--- config.mk ---
export PLATFORM = asap7
export DESIGN_NAME = check_node_serial_flat
export DESIGN_NICKNAME = d
export VERILOG_FILES = /design/src/rtl/check_node_serial_if.sv /design/src/rtl/check_node_serial.sv /design/src/flat_wrapper.sv
export SDC_FILE = /design/constraint.sdc
export NUM_CORES = 1
export LEC_CHECK = 0
export ABC_AREA = 1
export CORE_MARGIN = 1
export CORE_UTILIZATION = 65
export CORNER = TC
export DETAILED_ROUTE_END_ITERATION = 10
export DONT_BUFFER_PORTS = 1
export PLACE_DENSITY_LB_ADDON = 0.3
export REMOVE_ABC_BUFFERS = 1
export SLEW_MARGIN = 15
export SYNTH_ARGS = -nofsm -noshare
export SYNTH_HDL_FRONTEND = slang
export SYNTH_SLANG_ARGS = --single-unit
--- constraint.sdc ---
# times in ps, capacitances in fF
create_clock -name clk -period 989 [get_ports clk]
set_clock_uncertainty 15 [all_clocks]
set_input_delay 49.45 -clock clk [delete_from_list [all_inputs] [get_ports clk]]
set_output_delay 49.45 -clock clk [all_outputs]
set_load 5 [all_outputs]
--- src/rtl/check_node_serial_if.sv ---
// Stream bundle for the serial min-sum check node: one valid/ready input
// stream of variable-to-check messages and one of check-to-variable messages.
interface check_node_serial_if #(
  parameter int W = 16
);
  // Handshake: a beat transfers on a rising clock edge where valid and ready
  // are both high; a source holds valid and its payload until that edge.
  logic         in_valid;
  logic         in_ready;
  logic [W-1:0] in_msg;
  logic         out_valid;
  logic         out_ready;
  logic [W-1:0] out_msg;
  logic         out_last;
  logic         dbg_emit;

  modport slave (
    input  in_valid, in_msg, out_ready,
    output in_ready, out_valid, out_msg, out_last, dbg_emit
  );

  modport master (
    output in_valid, in_msg, out_ready,
    input  in_ready, out_valid, out_msg, out_last, dbg_emit
  );
endinterface

--- src/rtl/check_node_serial.sv ---
// Serial offset-min-sum check node: collects DEG messages tracking min1/min2,
// the min1 index and sign parity, then emits DEG extrinsic messages.
module check_node_serial #(
  parameter int INT    = 8,
  parameter int FRAC   = 8,
  parameter int DEG    = 5,
  parameter int OFFSET = 0
) (
  input  logic              clk,
  input  logic              rst,
  check_node_serial_if.slave bus
);

  localparam int W  = INT + FRAC;
  localparam int CW = (DEG > 2) ? $clog2(DEG) : 1;
  localparam logic [W-2:0]  MAG_MAX = '1;
  localparam logic [W-2:0]  OFF     = (W-1)'(OFFSET);
  localparam logic [CW-1:0] LAST    = CW'(DEG - 1);

  typedef enum logic {
    S_COLLECT = 1'b0,
    S_EMIT    = 1'b1
  } state_t;

  state_t          r_state;
  state_t          w_state_nxt;
  logic [CW-1:0]   r_cnt;
  logic [CW-1:0]   r_idx;
  logic [W-2:0]    r_min1;
  logic [W-2:0]    r_min2;
  logic            r_parity;
  logic [DEG-1:0]  r_sign;

  logic            w_in_ready;
  logic            w_out_valid;
  logic            w_in_fire;
  logic            w_out_fire;
  logic            w_cnt_last;
  logic            w_in_neg;
  logic [W-2:0]    w_in_low;
  logic [W-2:0]    w_in_mag;
  logic [W-2:0]    w_mag;
  logic [W-2:0]    w_corr;
  logic            w_out_neg;

  assign w_cnt_last = (r_cnt == LAST);
  assign w_in_fire  = bus.in_valid && (r_state == S_COLLECT) && !rst;
  assign w_out_fire = bus.out_ready && (r_state == S_EMIT) && !rst;

  // State register
  always_ff @(posedge clk) begin
    if (rst) r_state <= S_COLLECT;
    else     r_state <= w_state_nxt;
  end

  // Next state and handshake outputs; both readies are held low during reset
  always_comb begin
    w_state_nxt = r_state;
    w_in_ready  = 1'b0;
    w_out_valid = 1'b0;
    case (r_state)
      S_COLLECT: begin
        w_in_ready = !rst;
        if (w_in_fire && w_cnt_last) w_state_nxt = S_EMIT;
      end
      S_EMIT: begin
        w_out_valid = !rst;
        if (w_out_fire && w_cnt_last) w_state_nxt = S_COLLECT;
      end
      default: w_state_nxt = S_COLLECT;
    endcase
  end

  // |in_msg| on W-1 bits; the most negative code has no positive twin and
  // saturates to the largest magnitude.
  assign w_in_neg = bus.in_msg[W-1];
  assign w_in_low = bus.in_msg[W-2:0];
  always_comb begin
    w_in_mag = w_in_low;
    if (w_in_neg) begin
      if (w_in_low == '0) w_in_mag = MAG_MAX;
      else                w_in_mag = ~w_in_low + 1'b1;
    end
  end

  // Datapath: running minima during collection, frame reinit on the last output
  always_ff @(posedge clk) begin
    if (rst) begin
      r_cnt    <= '0;
      r_idx    <= '0;
      r_min1   <= MAG_MAX;
      r_min2   <= MAG_MAX;
      r_parity <= 1'b0;
      r_sign   <= '0;
    end else if (w_in_fire) begin
      r_sign[r_cnt] <= w_in_neg;
      r_parity      <= r_parity ^ w_in_neg;
      if (w_in_mag < r_min1) begin
        r_min2 <= r_min1;
        r_min1 <= w_in_mag;
        r_idx  <= r_cnt;
      end else if (w_in_mag < r_min2) begin
        r_min2 <= w_in_mag;
      end
      r_cnt <= w_cnt_last ? '0 : r_cnt + 1'b1;
    end else if (w_out_fire) begin
      if (w_cnt_last) begin
        r_cnt    <= '0;
        r_idx    <= '0;
        r_min1   <= MAG_MAX;
        r_min2   <= MAG_MAX;
        r_parity <= 1'b0;
      end else begin
        r_cnt <= r_cnt + 1'b1;
      end
    end
  end

  // Extrinsic output: exclude own magnitude via min2, own sign via parity
  assign w_mag     = (r_cnt == r_idx) ? r_min2 : r_min1;
  assign w_corr    = (w_mag > OFF) ? (w_mag - OFF) : '0;
  assign w_out_neg = r_parity ^ r_sign[r_cnt];

  assign bus.in_ready  = w_in_ready;
  assign bus.out_valid = w_out_valid;
  assign bus.out_msg   = w_out_neg ? (W'(0) - {1'b0, w_corr}) : {1'b0, w_corr};
  assign bus.out_last  = w_cnt_last;
  assign bus.dbg_emit  = (r_state == S_EMIT);

endmodule
--- src/flat_wrapper.sv ---
// flat-port wrapper written by rule: the top's interface ports become plain ports
module check_node_serial_flat 
#(
  parameter int INT    = 8,
  parameter int FRAC   = 8,
  parameter int DEG    = 5,
  parameter int OFFSET = 0
)
  (clk, rst, bus_in_valid, bus_in_msg, bus_out_ready, bus_in_ready, bus_out_valid, bus_out_msg, bus_out_last, bus_dbg_emit);
  check_node_serial_if bus_i ();
  input  logic clk;
  input  logic rst;
  input wire logic [$bits(bus_i.in_valid)-1:0] bus_in_valid;
  input wire logic [$bits(bus_i.in_msg)-1:0] bus_in_msg;
  input wire logic [$bits(bus_i.out_ready)-1:0] bus_out_ready;
  output wire logic [$bits(bus_i.in_ready)-1:0] bus_in_ready;
  output wire logic [$bits(bus_i.out_valid)-1:0] bus_out_valid;
  output wire logic [$bits(bus_i.out_msg)-1:0] bus_out_msg;
  output wire logic [$bits(bus_i.out_last)-1:0] bus_out_last;
  output wire logic [$bits(bus_i.dbg_emit)-1:0] bus_dbg_emit;
  assign bus_i.in_valid = bus_in_valid;
  assign bus_i.in_msg = bus_in_msg;
  assign bus_i.out_ready = bus_out_ready;
  assign bus_in_ready = bus_i.in_ready;
  assign bus_out_valid = bus_i.out_valid;
  assign bus_out_msg = bus_i.out_msg;
  assign bus_out_last = bus_i.out_last;
  assign bus_dbg_emit = bus_i.dbg_emit;
  check_node_serial #(.INT(INT), .FRAC(FRAC), .DEG(DEG), .OFFSET(OFFSET)) u_core (.clk(clk), .rst(rst), .bus(bus_i));
endmodule
* Word level (Yosys, flattened, before mapping)
Index checks and enable logic that the tools add are counted.
** Cells by class
- Equality and inequality tests :: 4
- Bitwise operators :: 4
- Magnitude comparators :: 5
- $add $sub $neg :: 3
- Muxes and demuxes :: 32
- Reduce and logical (&&, ||, !) cells :: 14
** Operator list (number)
- 15-bit 2-to-1 mux :: 11
- 15-bit < comparator :: 2
- 3-bit 2-to-1 mux :: 7
- 16-bit 2-to-1 mux :: 1
- 1-bit by 15-bit subtractor with 16-bit output, first input constant :: 1
- 15-bit by 1-bit adder with 15-bit output, second input constant :: 1
- 15-bit by 1-bit greater-than comparator with 1-bit output, second input constant :: 1
- 15-bit logical NOT :: 1
- 15-bit NOT :: 1
- 1-bit 2-to-1 mux :: 9
- 1-bit logical AND :: 7
- 3-bit AND reduction :: 2
- 5-bit bitwise mux :: 1
- 3-bit by 4-bit < comparator with 1-bit output, second input constant :: 1
- 2-bit nonzero test :: 2
- 3-bit by 1-bit adder with 3-bit output, second input constant :: 1
- 1-bit binary-select mux with 3-bit select :: 1
- 1-bit demux with 3-bit select :: 1
- 3-bit == test :: 1
- 3-bit == test, second input constant :: 1
- 3-bit by 1-bit >= comparator with 1-bit output, second input constant :: 1
- 3-bit != test, second input constant :: 1
- 2-bit != test, second input constant :: 1
- 1-bit case mux with 2 select lines :: 1
- other kinds (4) :: 5
** Word-level totals
- Bits in registers :: 43
- Bits of input ports :: 20
- Output and inout bits :: 20
- Logic and storage cells :: 69

* Depth between registers and ports, before layout
- Depth after elaboration :: 8
- Depth in mapped cells :: 19
- Mapped depth without buffers :: 17

* Least setup slack after synthesis
Ideal clock, no wire load.
- Kind :: register -> output
- Start point :: register u_core.r_cnt[1]
- End point :: output port bus_out_msg[11]
- Path slack :: 502.0 ps
- Cell stages (with the launch flop) :: 16
- Path buffers :: 2
- Required time :: 924.6 ps
- Arrival :: 422.6 ps
- Cells stage by stage :: DFFHQNx1 -> BUFx2 -> XOR2x2 -> NOR2x1 -> NAND2x1 -> BUFx2 -> NAND2x1 -> OAI21x1 -> NOR2x1 -> AND3x1 -> NAND2x1 -> NOR2x1 -> AND3x1 -> AND3x1 -> NOR2x1 -> XOR2x2
** On the way
- Word-level cells in the longest chain between the ends :: 6
- Elaborated cells between the ends (all ways) :: 9
- Those cells by class :: add/sub (1); order compare (1); eq/ne (1); mux (5); bitwise (1)
** Ends and longest elaborated chain
- from (decl) :: RTL line check_node_serial.sv:27 : logic [CW-1:0] r_cnt;
- from (signal assigned) :: RTL line check_node_serial.sv:105 : r_cnt <= w_cnt_last ? '0 : r_cnt + 1'b1;
- from (signal assigned) :: RTL line check_node_serial.sv:114 : r_cnt <= r_cnt + 1'b1;
- 3-bit == test :: RTL line check_node_serial.sv:120 : assign w_mag = (r_cnt == r_idx) ? r_min2 : r_min1;
- 15-bit 2-to-1 mux :: RTL line check_node_serial.sv:120
- 15-bit by 1-bit greater-than comparator with 1-bit output :: RTL line check_node_serial.sv:121 : assign w_corr = (w_mag > OFF) ? (w_mag - OFF) : '0;
- 15-bit 2-to-1 mux :: RTL line check_node_serial.sv:121
- 1-bit by 15-bit subtractor with 16-bit output :: RTL line check_node_serial.sv:126 : assign bus.out_msg = w_out_neg ? (W'(0) - {1'b0, w_corr}) : {1'b0, w_corr};
- 16-bit 2-to-1 mux * :: RTL line check_node_serial.sv:126
- to (decl) :: RTL line flat_wrapper.sv:18 : output wire logic [$bits(bus_i.out_msg)-1:0] bus_out_msg;
Every way passes the cells marked *; elsewhere a longest branch is shown, timed or not. The select of a mux whose other input is x is not followed.

* Worst setup path after layout
Same ends and word-level chain as after synthesis.

==> flow_metrics.env <==
export IMPL_status="completed"
export IMPL_fp_dieH_um=12.49
export IMPL_route_m3_wl_um=686
export IMPL_h_tree_depth=2
export IMPL_dr_pass1_iters=4
export IMPL_path_max_fanout=30
export IMPL_vias=4938
export IMPL_grtUsageTotal=0.1111
export IMPL_avgSynthCellArea_um2=0.1139
export IMPL_path_cells="XOR2x2 > NOR2x1 > NAND2x1 > BUFx3 > NAND2x1 > OAI21x1 > NOR2x1 > AND3x1 > NAND2x1 > NOR2x1 > AND3x1 > AND3x1 > NOR2x1 > XOR2x2"
export IMPL_num_rows=38
export IMPL_diodes=0
export IMPL_clock_path_buffers=2
export IMPL_syn_area_um2=71.56
export IMPL_grt_pass1_vias=4613
export IMPL_period_minus_slack_ps=641.3
export IMPL_grtUsagem2=0.2527
export IMPL_yosysMostFrequentCell="NAND2x1"
export IMPL_critPathLaunchType="register"
export IMPL_finalNetCount=637
export IMPL_synthTopCellsByArea="DFFHQNx1 18%, NAND2x1 14%, XOR2x2 8.5%"
export IMPL_critPathRequiredTime_ps=925
export IMPL_area_growth_pct=2.343
export IMPL_drv_cap=0
export IMPL_r2r_start="u_core.bus.dbg_emit"
export IMPL_cts_tree="built"
export IMPL_critPathLaunch="u_core.r_cnt[1]"
export IMPL_fill_cells=588
export IMPL_finalCritPeriodShare=0.6484
export IMPL_whs_ps=5.927
export IMPL_power_density_mw_per_mm2=2699
export IMPL_ys_async_sr_fraction=0
export IMPL_drt_iter0_drc=45
export IMPL_cpMaxStageDelayCell="DFFHQNx1"
export IMPL_final_antenna_net_count=0
export IMPL_hold_path_startpoint="bus_out_ready"
export IMPL_cts_hold_buf=3
export IMPL_drv_slew=0
export IMPL_vias_per_cell=7.115
export IMPL_port_buffers=0
export IMPL_cts_resized=0
export IMPL_power_total_uw=197.6
export IMPL_setup_viol=0
export IMPL_leakagePower_nw=57.56
export IMPL_grtUsagem3=0.2391
export IMPL_cpLargestDelayFamily="simple AND/OR/NAND/NOR gates"
export IMPL_clk_pin_slew_worst_paths_ps=42
export IMPL_wl_m4_um=120
export IMPL_max_stage_delay_ps=85
export IMPL_wl_m2_um=518
export IMPL_coreArea_um2=106.9
export IMPL_dp_slack_ps=418.4
export IMPL_worst_path_buf_inv=1
export IMPL_synth_seq_cells=43
export IMPL_cts_root_buf="BUFx2"
export IMPL_layout_drive_gt1_share=0.2346
export IMPL_fp_dieArea_um2=156.1
export IMPL_drc=0
export IMPL_avgRoutedWirePerCell_um=1.948
export IMPL_synth_top_cell_by_area="DFFHQNx1"
export IMPL_insertion_delay_ps=60
export IMPL_ys_warn_count=1
export IMPL_worst_slack_ps=347.7
export IMPL_cts_buffers=5
export IMPL_grt_busiest_layer="M2"
export IMPL_grt_setup_unrepaired="no"
export IMPL_grt_max_degree=35
export IMPL_yosysTopAreaCellShare=0.1752
export IMPL_use_m4=0.02382
export IMPL_synthTopCellsByCount="113 x NAND2x1, 76 x INVx1, 63 x NOR2x1, 52 x AOI21x1, 46 x OAI21x1"
export IMPL_dp_hpwl_mm=1.050
export IMPL_dp_cells=682
export IMPL_io_pin_count=40
export IMPL_worst_ir_drop_vdd_v=0.001623
export IMPL_start_util=0.6692
export IMPL_hold_class="in -> reg"
export IMPL_synth_cells=628
export IMPL_stdcell_count=694
export IMPL_seq_area_frac_synth=0.1752
export IMPL_slew_headroom=0.3750
export IMPL_hold_violations=0
export IMPL_post_cts_setup_buffers=0
export IMPL_yosysUniqueCellTypes=35
export IMPL_critPathKind="reg -> out"
export IMPL_critical_path_arrival_ps=577
export IMPL_totalWireLength_mm=1.352
export IMPL_ys_flop_type="DFFHQNx1"
export IMPL_tightest_slew_ps=200.0
export IMPL_cp_common_cell="NOR2x1"
export IMPL_die_w_um=12.49
export IMPL_cts_sinks=43
export IMPL_grt_pass1_wl_mm=2.207
export IMPL_routabilityCongestion=0.5591
export IMPL_fmax_ghz=1.559
export IMPL_cp_end_kind="output port"
export IMPL_grt_ovfl_total=0
export IMPL_tns_ps=0
[final timing paths]
kind,endpoint,slack (ps),cells past startpoint
min,u_core.r_parity,6,3
max,bus_out_msg[11],348,14
min reg2reg,u_core.r_min1[0],56,2
max reg2reg,u_core.r_min2[6],440,12
[cell usage in the layout, fill, tap and decap left out, types with 10 or more instances in the layout]
cell type    n
NAND2x1    113
OR3x1       16
NOR2x1      63
NAND2x2     28
AND2x2      12
DFFHQNx1    43
AOI21x1     52
OA21x2      10
XOR2x2      38
AO21x1      32
INVx1       76
OAI21x1     46
NAND3x1     14
[power breakdown]
group	switching [mW]	internal, mW
registers	0.00369	0.0550
clock network	0.0189	0.0293
logic	0.0569	0.0338
total	0.0795	0.118
[through the flow]
step / cell area, µm² / utilization
floorplan: 69.12 / -
global placement: 71.43 / 0.6680
detailed placement: 71.43 / 0.6680
CTS: 73.09 / 0.6835
global route: 73.24 / 0.6849
finish: 73.24 / 0.6849
[worst min-delay path: stages]
cell,delay [ps]
AND2x2,19
NAND2x1,13
AND4x1,19
[sequential cells by signal, indices dropped and copies added, names as in the netlist]
register	count
u_core.r_min1	15
u_core.r_min2	15
u_core.r_sign	5
u_core.r_cnt	3
u_core.r_idx	3
u_core.bus.dbg_emit	1
u_core.r_parity	1
[cells by family (layout without fill, tap and decap cells)]
logic type	Yosys count	in the layout	synth area share
AOI/OAI and AO/OA	161	161	0.2476
and+or+nand+nor	272	272	0.3837
buffers and inverters	103	93	0.08435
adders and majority gates	2	2	0.003667
xor gates and xnor gates	47	47	0.1055
DFF	43	43	0.1752
[cell type report]
| class | count | area [µm²] | area share |
|---|---|---|---|
| Multi-Input combinational cell | 482 | 52.98 | 0.7235 |
| Inverter | 80 | 3.601 | 0.04917 |
| Tap cell | 76 | 2.216 | 0.03026 |
| Sequential cell | 43 | 12.54 | 0.1712 |
| Clock buffer | 8 | 1.443 | 0.01971 |
| Timing Repair Buffer | 5 | 0.4520 | 0.006172 |
[routing by layer]
metal	share of wire	vias up
M7	0	-
M6	0	0
M5	0.019	0
M4	0.089	29
M3	0.51	241
M2	0.38	2690
M1	-	1978
(Power assumes the default switching activity.)
